File: config.mk
export PLATFORM = asap7
export DESIGN_NAME = ip_tx_sched
export DESIGN_NICKNAME = d
export VERILOG_FILES = /design/src/rtl/ip_tx_sched_pkg.sv /design/src/rtl/ip_tx_sched_rr_pick.sv /design/src/rtl/ip_tx_sched.sv
export SDC_FILE = /design/constraint.sdc
export NUM_CORES = 1
export LEC_CHECK = 0
export BUFFER_PORTS_ARGS = -buffer_cell BUFx2_ASAP7_75t_R
export CAP_MARGIN = 5
export CORE_MARGIN = 1.5
export CORE_UTILIZATION = 41
export CORNER = TC
export DETAILED_ROUTE_END_ITERATION = 7
export GPL_TIMING_DRIVEN = 0
export PLACE_DENSITY = 0.85
export SLEW_MARGIN = 0
export SYNTH_ARGS = -nofsm -noshare
export SYNTH_HDL_FRONTEND = slang
export SYNTH_SLANG_ARGS = --single-unit
File: constraint.sdc
# times in ps, capacitances in fF
create_clock -name clk -period 321 [get_ports clk]
set_input_delay 32.1 -clock clk [delete_from_list [all_inputs] [get_ports clk]]
set_output_delay 32.1 -clock clk [all_outputs]
set_load 10 [all_outputs]
File: src/rtl/ip_tx_sched_pkg.sv
// Shared definitions for the IP TX scheduler family: FSM state encoding,
// default widths and a constant clog2 helper.
package ip_tx_pkg;

  localparam logic [1:0] S_IDLE  = 2'd0;
  localparam logic [1:0] S_REQ   = 2'd1;
  localparam logic [1:0] S_XFER  = 2'd2;
  localparam logic [1:0] S_DRAIN = 2'd3;

  localparam int C_DATA_WIDTH_DEF = 64;
  localparam int C_NUM_PORTS_DEF  = 4;
  localparam int C_PTR_W_DEF      = 2;
  localparam int C_DRAIN_DEF      = 2;
  localparam int C_TIMEOUT_DEF    = 255;

  // Smallest r with 2**r >= v; used for counter and pointer widths.
  function automatic int clog2_f(input int v);
    int r;
    r = 0;
    while ((1 << r) < v) r++;
    return r;
  endfunction

endpackage

File: src/rtl/ip_tx_sched_rr_pick.sv
// Combinational rotating-priority picker. Searches lp+1, lp+2, ... with wrap
// and returns the first requesting index. Also used by the RX credit scheduler.
module ip_rr_pick #(
  parameter int c_NUM_PORTS = 4,
  parameter int c_PTR_W     = 2
) (
  input  logic [c_NUM_PORTS-1:0] req,
  input  logic [c_PTR_W-1:0]     lp,
  output logic [c_PTR_W-1:0]     idx,
  output logic                   vld
);

  logic [c_PTR_W-1:0] p;

  // Walk from the farthest candidate to the nearest so the nearest hit wins.
  always_comb begin
    idx = '0;
    vld = 1'b0;
    p   = '0;
    for (int k = c_NUM_PORTS; k >= 1; k--) begin
      p = c_PTR_W'((int'(lp) + k) % c_NUM_PORTS);
      if (req[p]) begin
        idx = p;
        vld = 1'b1;
      end
    end
  end

endmodule

File: src/rtl/ip_tx_sched.sv
// Packet-locked round-robin scheduler sharing the PCIe core TX port among
// c_NUM_PORTS TLP sources. Grant is held from tx_rdy through the EOP beat,
// followed by a c_DRAIN cycle gap before the next arbitration.
// Optional macro IP_TX_SCHED_TIMEOUT_EN: abort a REQ that waits c_TIMEOUT
// cycles for tx_rdy and demote the stalled port.
//
//   state   | meaning
//   IDLE    | no owner; arbitrate among pending requests
//   REQ     | owner chosen, requesting the core, waiting for tx_rdy
//   XFER    | packet in flight; beats on tx_rdy & tx_val until EOP
//   DRAIN   | post-EOP gap, tx_req held low for c_DRAIN cycles
module ip_tx_sched
  import ip_tx_pkg::*;
#(
  parameter int c_DATA_WIDTH = C_DATA_WIDTH_DEF,
  parameter int c_NUM_PORTS  = C_NUM_PORTS_DEF,
  parameter int c_PTR_W      = C_PTR_W_DEF,
  parameter int c_DRAIN      = C_DRAIN_DEF,
  parameter int c_TIMEOUT    = C_TIMEOUT_DEF
) (
  input  logic                              clk,
  input  logic                              rstn,
  input  logic                              tx_val,
  input  logic [c_NUM_PORTS-1:0]            tx_req_in,
  input  logic [c_NUM_PORTS*c_DATA_WIDTH-1:0] tx_din_in,
  input  logic [c_NUM_PORTS-1:0]            tx_sop_in,
  input  logic [c_NUM_PORTS-1:0]            tx_eop_in,
  input  logic [c_NUM_PORTS-1:0]            tx_dwen_in,
  output logic [c_NUM_PORTS-1:0]            tx_rdy_out,
  output logic                              tx_req,
  output logic [c_DATA_WIDTH-1:0]           tx_dout,
  output logic                              tx_sop,
  output logic                              tx_eop,
  output logic                              tx_dwen,
  input  logic                              tx_rdy,
  output logic [c_PTR_W-1:0]                grant,
  output logic                              busy,
  output logic [c_NUM_PORTS-1:0]            tx_timeout
);

  localparam int DCW = clog2_f(c_DRAIN + 1);

  logic [1:0]              state;
  logic [c_PTR_W-1:0]      lp;
  logic [DCW-1:0]          dcnt;
  logic [c_PTR_W-1:0]      pick_idx;
  logic                    pick_vld;
  logic                    active;
  logic                    beat;
  logic                    tmo;
  logic [c_DATA_WIDTH-1:0] din_a [c_NUM_PORTS];

  ip_rr_pick #(
    .c_NUM_PORTS (c_NUM_PORTS),
    .c_PTR_W     (c_PTR_W)
  ) u_pick (
    .req (tx_req_in),
    .lp  (lp),
    .idx (pick_idx),
    .vld (pick_vld)
  );

  for (genvar i = 0; i < c_NUM_PORTS; i++) begin : g_din
    assign din_a[i] = tx_din_in[i*c_DATA_WIDTH +: c_DATA_WIDTH];
  end

  assign active  = (state == S_REQ) || (state == S_XFER);
  assign beat    = tx_rdy & tx_val;
  assign busy    = (state != S_IDLE);
  assign tx_dout = din_a[grant];
  assign tx_req  = active & tx_req_in[grant];
  assign tx_sop  = active & tx_sop_in[grant];
  assign tx_eop  = active & tx_eop_in[grant];
  assign tx_dwen = active & tx_dwen_in[grant];

  // Only the owning port sees core ready, and only while it owns the core.
  always_comb begin
    tx_rdy_out = '0;
    if (active) tx_rdy_out[grant] = tx_rdy;
  end

`ifdef IP_TX_SCHED_TIMEOUT_EN
  localparam int TCW = clog2_f(c_TIMEOUT + 1);
  logic [TCW-1:0] tmr;

  // Abort fires on the c_TIMEOUT-th REQ cycle if tx_rdy never came and the
  // port is still requesting (a withdrawal takes the quieter exit).
  assign tmo = (state == S_REQ) && !tx_rdy && tx_req_in[grant] && (tmr == '0);

  // One-cycle abort pulse on the stalled port.
  always_comb begin
    tx_timeout = '0;
    if (tmo) tx_timeout[grant] = 1'b1;
  end

  // REQ wait timer: reloaded on every REQ entry, counts down while waiting.
  always_ff @(posedge clk or negedge rstn) begin
    if (!rstn) begin
      tmr <= '0;
    end else if (state == S_IDLE) begin
      tmr <= TCW'(c_TIMEOUT - 1);
    end else if (state == S_REQ && tmr != '0) begin
      tmr <= tmr - 1'b1;
    end
  end
`else
  localparam int unused_timeout = c_TIMEOUT;
  assign tmo        = 1'b0;
  assign tx_timeout = '0;
`endif

  // Scheduler FSM: arbitration, packet lock, drain gap.
  always_ff @(posedge clk or negedge rstn) begin
    if (!rstn) begin
      state <= S_IDLE;
      grant <= '0;
      lp    <= c_PTR_W'(c_NUM_PORTS - 1);
      dcnt  <= '0;
    end else begin
      case (state)
        S_IDLE: begin
          if (pick_vld) begin
            grant <= pick_idx;
            state <= S_REQ;
          end
        end
        S_REQ: begin
          if (tx_rdy) begin
            state <= S_XFER;
          end else if (!tx_req_in[grant]) begin
            state <= S_IDLE;
          end else if (tmo) begin
            state <= S_IDLE;
            lp    <= grant;
          end
        end
        S_XFER: begin
          if (beat && tx_eop_in[grant]) begin
            state <= S_DRAIN;
            lp    <= grant;
            dcnt  <= DCW'(c_DRAIN - 1);
          end
        end
        default: begin
          if (dcnt == '0) state <= S_IDLE;
          else            dcnt  <= dcnt - 1'b1;
        end
      endcase
    end
  end

endmodule
==> results of run 1 <==
area by class of cell:
cell class,instances,area share (%)
clock buffer,3,0.366
tap,80,2.79
multi-input combinational,453,49.5
sequential,8,3.63
inverter,16,0.907
tie,12,0.628
timing repair buffer,355,35.5
buffer,51,6.63
layer usage:
metal | vias up | share of wire, % | GRT usage [%] | wire length (um)
M6 | 0 | 0 | 0 | 0
M1 | 2504 | - | - | -
M7 | - | 0 | 0 | 0
M5 | 0 | 12 | 8.00 | 268
M3 | 615 | 40 | 23.4 | 927
M2 | 2952 | 31 | 25.8 | 699
M4 | 228 | 17 | 7.65 | 395
worst max-delay path: cells and delay by family, from the launching register on:
family,cells,cell delay [ps]
buffers and inverters,4,91
AND/OR/NAND/NOR,2,46
AO/OA/AOI/OAI,2,41
flip-flops,1,60
repair_timing:
action                                  CTS  global route
setup buffers                             1             0
resized for setup                       181            44
endpoints found under the setup margin   71            71
gates cloned                              0             1
hold buffers                              3             0
hold endpoints to repair                  8             0
pin swaps                                 0             0
synthesized netlist by cell type:
master / n / share of area, %
AND2x2: 137 / 24
AND3x1: 3 / 0.53
AND4x1: 6 / 1.2
AO21x1: 134 / 24
AO32x1: 2 / 0.47
AOI21x1: 2 / 0.47
AOI221x1: 2 / 0.83
AOI22x1: 1 / 0.30
BUFx12f: 1 / 0.53
BUFx2: 49 / 7.2
BUFx4f: 1 / 0.24
BUFx6f: 1 / 0.30
DFFASRHQNx1: 8 / 6.1
INVx1: 15 / 1.3
INVx3: 1 / 0.15
NAND2x1: 9 / 1.6
NOR2x1: 5 / 0.89
OA211x2: 6 / 1.4
OA21x2: 70 / 14
OAI21x1: 2 / 0.47
OR2x2: 67 / 12
OR3x1: 5 / 0.89
OR4x1: 1 / 0.21
OR5x1: 1 / 0.24
TIEHIx1: 1 / 0.089
TIELOx1: 1 / 0.089
worst paths after layout:
| check | startpoint | end | slack [ps] | depth (start not counted) |
|---|---|---|---|---|
| worst max-delay path | grant[1] | tx_dout[37] | -2 | 8 |
| worst min-delay path | rstn | grant[0] | 12 | 3 |
| worst max register to register | grant[1] | lp[0] | 32 | 7 |
| worst min register to register | dcnt[0] | dcnt[0] | 62 | 1 |
| max in group asynchronous | rstn | state[1] | 267 | 4 |
| min in group clk | tx_rdy | state[1] | 24 | 3 |
placed cells by master (no fill, tap or decap):
cell type and n:
AOI22x1 1, BUFx3 17, BUFx2 308, OA211x2 6, BUFx6f 48, INVx1 13
AO32x1 2, OAI21x1 2, INVx3 1, AOI21x1 2, NOR2x1 5, OR2x2 67
TIELOx1 4, OR5x1 1, BUFx4f 30, OR3x1 5, OR4x1 1, AO21x1 134
DFFASRHQNx1 8, BUFx4 3, TIEHIx1 8, AND4x1 6, AOI221x1 2, OA21x2 70
AND3x1 3, INVx2 2, BUFx12f 3, AND2x2 137, NAND2x1 9
where the power goes:
group	leakage, nW	switching [mW]	internal [mW]
registers	1.44	0.0109	0.0487
clock network	0.358	0.0103	0.0167
logic	77.3	1.35	1.13
total	79.1	1.38	1.19
flip-flops by register name (all words and copies together) (netlist names):
| signal | count |
|---|---|
| grant | 2 |
| state | 2 |
| lp | 2 |
| dcnt | 2 |
kinds of logic (layout without fill, tap and decap cells):
kind of cell / count (synthesis) / count (layout)
AO/OA/AOI/OAI: 219 / 219
buffers and inverters: 68 / 425
flip-flops: 8 / 8
other: 2 / 12
AND/OR/NAND/NOR: 234 / 234
metrics by stage:
step / TNS, ps / hold slack (ps) / cells
6_report: -4.70 / 12.0 / 978
3_5_place_dp: 0 / 33.0 / 971
5_1_grt: -94.1 / 13.2 / 978
4_1_cts: -1.12 / 11.8 / 977
3_3_place_gp: 0 / 32.8 / 971
2_1_floorplan: 0 / 5.43 / 541
==> qor.csv, run 1 <==
stage,metric,value,unit
sta,hold_viol,0,
layout,final_nets,1176,
layout,area.sequential,3.03,um^2
logic_synthesis,ys_types,26,
global_route,grt_max_degree,13,
critical_path,cp_common_cell,BUFx6f,
place,place.port_buffers,350,
logic_synthesis,syn_inst,531,
cts,cts_tree,built,
critical_path,cp_max_fo,10,
logic_synthesis,ys_seq_area_share,6.14,%
critical_path,cp.required,289,ps
sta,finalSetupViolCount,4,
sta,slew_viol_final,0,
floorplanning,die-area,195,um^2
floorplanning,core_area,118,um^2
detailed_routing,ant_nets,0,
sta,fmaxAchievable,3090,MHz
detailed_routing,wl_per_cell,2.34,um
critical_path,cpMaxStageDelayCell,DFFASRHQNx1,
cts,cts.sinks,8,
place,place_congestion,0.556,
sta,skew,1.61,ps
layout,final_util,71.0,%
floorplanning,chipWidth,14.0,um
sta,period_share,101,%
global_route,grt_pass1_wl,3260,um
logic_synthesis,synth_compound_area_share,42.2,%
sta,setup_ws,-2.18,ps
layout,n_antenna_cell,0,
cts,clock_path_buffers,2,
power_and_ir_drop,total_power,2.57,mW
logic_synthesis,ys_ff_latch,8,
detailed_routing,viasPerCell,6.44,
place,dp_slack,8.98,ps
cts,path_clk_slew,13,ps
logic_synthesis,synthAdderAreaFrac,0,%
critical_path,end_kind,output port,
sta,finalCriticalPeriod,323,ps
floorplanning,std_cell_rows,40,
layout,area_growth_syn_to_layout,69.3,%
floorplanning,io_pins,355,
floorplanning,start_util,41.9,%
power_and_ir_drop,ir_drop,18.7,mV
cts,cts_root_buf,BUFx4,
critical_path,critPathMaxStageDelay,60,ps
critical_path,startpoint_type,register,
detailed_routing,dr.pass1.iters,4,
global_route,globalRouteOverflowTotal,0,
run_status,violations,setup timing,
run_status,status,"complete, but fails checks",
logic_synthesis,synth-simple-area-share,41.7,%
layout,multi_input_area,41.4,um^2
logic_synthesis,synth_xor_area_share,0,%
global_route,grt_pass1_vias,6024,
sta,rsz0062_at_grt,yes,
critical_path,path_class,reg -> out,
critical_path,cp_cell_sequence,BUFx6f > BUFx12f > BUFx6f > AND2x2 > AO21x1 > OR2x2 > OA21x2 > BUFx6f,
detailed_routing,drc,0,
detailed_routing,drtIter0Drc,81,
layout,drive_gt1_share,77.1,%
global_route,grt_usage,13.1,%
detailed_routing,routed_wl,2290,um
hold_path,worstHoldPathType,in -> async,
floorplanning,dieHeight,14.0,um
logic_synthesis,yosysWarnings,1,
cts,htreeDepth,1,
power_and_ir_drop,power-per-cell-area,30700,mW/mm^2
run,drv_cap,0,
layout,design_area,83.6,um^2
detailed_routing,dr_total_vias,6299,
sta,maxSlewHeadroom,82.3,%
cts,clk_latency,47,ps
cts,cts_buffers,3,
sta,tightestPinTransition,56.7,ps
power_and_ir_drop,p_leak,79.1,nW
logic_synthesis,synth_comb_area_leader,compound AO/OA/AOI/OAI gates,
place,placed_area,77.7,um^2
place,dp_hpwl,1930,um
logic_synthesis,synth_area,49.4,um^2
critical_path,arrival,291,ps
layout,fill_cells,659,
logic_synthesis,syn_area_per_cell,0.0930,um^2
No activity file was read; power rests on OpenSTA's default activity.
==> run 2: changes to the inputs <==
--- a/config.mk
+++ b/config.mk
@@ -5,14 +5,15 @@
 export SDC_FILE = /design/constraint.sdc
 export NUM_CORES = 1
 export LEC_CHECK = 0
+export ABC_AREA = 1
 export BUFFER_PORTS_ARGS = -buffer_cell BUFx2_ASAP7_75t_R
 export CAP_MARGIN = 5
 export CORE_MARGIN = 1.5
-export CORE_UTILIZATION = 41
+export CORE_UTILIZATION = 35
 export CORNER = TC
 export DETAILED_ROUTE_END_ITERATION = 7
 export GPL_TIMING_DRIVEN = 0
-export PLACE_DENSITY = 0.85
+export PLACE_DENSITY = 0.83
 export SLEW_MARGIN = 0
 export SYNTH_ARGS = -nofsm -noshare
 export SYNTH_HDL_FRONTEND = slang
==> qor.csv, run 2 <==
stage,metric,value,unit,change
global_route,grt_max_degree,11,,was 13
cts,cts_root_buf,BUFx2,,was BUFx4
logic_synthesis,syn_area_per_cell,0.122,um^2,was 0.0930 um^2
power_and_ir_drop,ir_drop,17.1,mV,was 18.7 mV
detailed_routing,routed_wl,2230,um,was 2290 um
cts,path_clk_slew,17,ps,was 13 ps
logic_synthesis,ys_ff_latch,8,,unchanged
place,dpl.cell_count,727,,was 971
sta,finalSetupViolCount,49,,was 4
logic_synthesis,synth_commonest_cells,"64 x AO221x1, 64 x AO22x1, 29 x NAND2x1",,"was 137 x AND2x2, 134 x AO21x1, 70 x OA21x2"
sta,skew,1.92,ps,was 1.61 ps
critical_path,r2r_end,lp[0],,unchanged
detailed_routing,routedLengthm2,601,um,was 699 um
logic_synthesis,ys_types,27,,was 26
place,place.port_buffers,350,,unchanged
sta,tightestPinTransition,61.9,ps,was 56.7 ps
critical_path,arrival,302,ps,was 291 ps
detailed_routing,dr_total_vias,5571,,was 6299
power_and_ir_drop,combPwrFrac,95.8,%,was 96.6%
sta,finalCriticalPeriod,334,ps,was 323 ps
power_and_ir_drop,p_sw_share,60.8,%,was 53.5%
floorplanning,start_util,35.5,%,was 41.9%
floorplanning,core_area,101,um^2,was 118 um^2
detailed_routing,ant_nets,0,,unchanged
logic_synthesis,async_flop_share,100,%,unchanged
floorplanning,io_pins,355,,unchanged
sta,setup_ws,-13.0,ps,was -2.18 ps
sta,hold_viol,0,,unchanged
detailed_routing,drc,0,,unchanged
layout,final_cell_mix,"297 x BUFx2, 64 x AO221x1, 55 x AO22x1, 54 x BUFx3, 38 x BUFx6f",,"was 308 x BUFx2, 137 x AND2x2, 134 x AO21x1, 70 x OA21x2, 67 x OR2x2"
critical_path,end_kind,output port,,unchanged
logic_synthesis,synth_area,35.8,um^2,was 49.4 um^2
cts,htreeDepth,1,,unchanged
global_route,grt_pass1_vias,5188,,was 6024
detailed_routing,drtIter0Drc,144,,was 81
critical_path,cp_max_fo,7,,was 10
cts,cts_buffers,3,,unchanged
cts,cts_tree,built,,unchanged
layout,n_antenna_cell,0,,unchanged
floorplanning,die-area,172,um^2,was 195 um^2
sta,maxSlewHeadroom,80.6,%,was 82.3%
critical_path,rrSetupSlack,45,ps,was 32 ps
critical_path,worstRegToRegCells,9,,was 7
layout,final_common_cell,BUFx2,,unchanged
run_status,status,"complete, but fails checks",,unchanged
cts,clk_latency,38,ps,was 47 ps
power_and_ir_drop,p_sw,1.24,mW,was 1.38 mW
sta,period_share,104,%,was 101%
detailed_routing,m4_length,439,um,was 395 um
logic_synthesis,synth_top_area_cell,AO221x1,,was AND2x2
global_route,globalRouteOverflowTotal,0,,unchanged
cts,cts.sinks,8,,unchanged
logic_synthesis,synth_top_area_share,26.1,%,was 24.3%
hold_path,worstHoldPathType,in -> async,,unchanged
power_and_ir_drop,p_seq_share,3.2,%,was 2.3%
global_route,grt_pass1_wl,3150,um,was 3260 um
global_route,grt_usage,14.5,%,was 13.1%
power_and_ir_drop,p_int,0.799,mW,was 1.19 mW
layout,final_nets,947,,was 1176
power_and_ir_drop,power.share.clock,1.0,%,was 1.1%
floorplanning,chipWidth,13.1,um,was 14.0 um
layout,final_cells,743,,was 978
place,dp_hpwl,1870,um,was 1930 um
logic_synthesis,yosysWarnings,1,,unchanged
floorplanning,dieHeight,13.1,um,was 14.0 um
place,place_congestion,0.586,,was 0.556
sta,slew_viol_final,0,,unchanged
power_and_ir_drop,power-per-cell-area,29600,mW/mm^2,was 30700 mW/mm^2
power_and_ir_drop,total_power,2.04,mW,was 2.57 mW
logic_synthesis,synth_ff_type,DFFASRHQNx1,,unchanged
logic_synthesis,yosys-top-cells-area,"AO221x1 26%, AO22x1 23%, DFFASRHQNx1 8.5%",,"was AND2x2 24%, AO21x1 24%, OA21x2 14%"
detailed_routing,dr.pass1.iters,4,,unchanged
critical_path,r2r_start,grant[0],,was grant[1]
detailed_routing,wl_per_cell,3.00,um,was 2.34 um
logic_synthesis,ys_seq_area_share,8.48,%,was 6.14%
detailed_routing,viasPerCell,7.50,,was 6.44
detailed_routing,wl_m3,934,um,was 927 um
sta,rsz0062_at_grt,yes,,unchanged
critical_path,path_class,reg -> out,,unchanged
power_and_ir_drop,p_leak,56.5,nW,was 79.1 nW
critical_path,startpoint_type,register,,unchanged
layout,drive_gt1_share,65.8,%,was 77.1%
run,drv_cap,0,,unchanged
critical_path,cp.required,289,ps,about the same
sta,fmaxAchievable,2990,MHz,was 3090 MHz
floorplanning,std_cell_rows,37,,was 40
run_status,violations,setup timing,,unchanged
layout,area_growth_syn_to_layout,92.3,%,was 69.3%
logic_synthesis,syn_inst,293,,was 531
cts,clock_path_buffers,2,,unchanged
## run 2: power groups by stage
stage	clock network, mW	registers (mW)	logic (mW)
floorplan	0	0.0700	1.35
global placement	0	0.0720	1.69
detailed placement	0	0.0729	1.70
CTS	0.0198	0.0660	1.89
global route	0.0208	0.0670	2.00
finish	0.0201	0.0660	1.95
## run 2: kinds of logic (layout without fill, tap and decap cells)
family                    count (synthesis)  in the layout  synth area share, %
DFF                                       8              8                 8.48
other                                     2             12                0.244
AOI/OAI and AO/OA                       164            164                 61.2
buffers and inverters                    51            417                 11.0
and+or+nand+nor                          66             66                 18.1
xor gates and xnor gates                  2              2                0.896
## run 2: area by class of cell
| class | instances | area [um^2] |
|---|---|---|
| sequential | 8 | 3.03 |
| fill | 522 | 32.1 |
| multi-input combinational | 232 | 28.8 |
| timing repair buffer | 365 | 29.8 |
| buffer | 32 | 3.28 |
| clock buffer | 3 | 0.219 |
| tap | 74 | 2.16 |
| inverter | 17 | 0.933 |
| tie | 12 | 0.525 |
## run 2: metal layers
layer,track usage [%],share of wire [%]
M3,26.4,42
M5,9.12,12
M4,10.2,20
M7,0,0
M2,26.0,27
M6,0.106,0
## run 2: worst max-delay path by stage
stage	cells past startpoint	endpoint	slack, ps	start
2_1_floorplan	5	tx_dout[54]	13	grant[1]
3_3_place_gp	6	tx_dout[59]	-4	grant[1]
3_5_place_dp	6	tx_dout[55]	-7	grant[1]
4_1_cts	8	tx_dout[32]	-10	grant[0]
5_1_grt	8	tx_dout[36]	-18	grant[0]
6_report	8	tx_dout[32]	-13	grant[0]
## run 2: critical path, stage by stage, from the launching register on
cell and delay, ps:
DFFASRHQNx1 61, BUFx12 33, INVx8 9, NOR2x2 18, BUFx6f 28, BUFx6f 20
AO22x1 24, AO221x1 37, BUFx6f 26
## run 2: through the flow
step | area [um^2] | util (%) | hold slack, ps | setup slack, ps | setup TNS (ps)
after CTS | 67.5 | 66.9 | 7.34 | -9.99 | -272
after global routing | 68.8 | 68.2 | 6.86 | -18.1 | -680
final | 68.8 | 68.2 | 6.15 | -13.0 | -281
after global placement | 63.9 | 63.3 | 33.6 | -3.71 | -11.2
after floorplan | 36.2 | - | 5.43 | 12.7 | 0
after detailed placement | 63.9 | 63.3 | 34.7 | -6.78 | -104
## run 2: timing repair
item / CTS / global route
hold endpoints to repair: 8 / 0
setup buffers: 6 / 4
hold buffers: 1 / 0
cloned: 3 / 1
pin swaps: 12 / 4
endpoints found under the setup margin: 70 / 68
resized for setup: 126 / 42
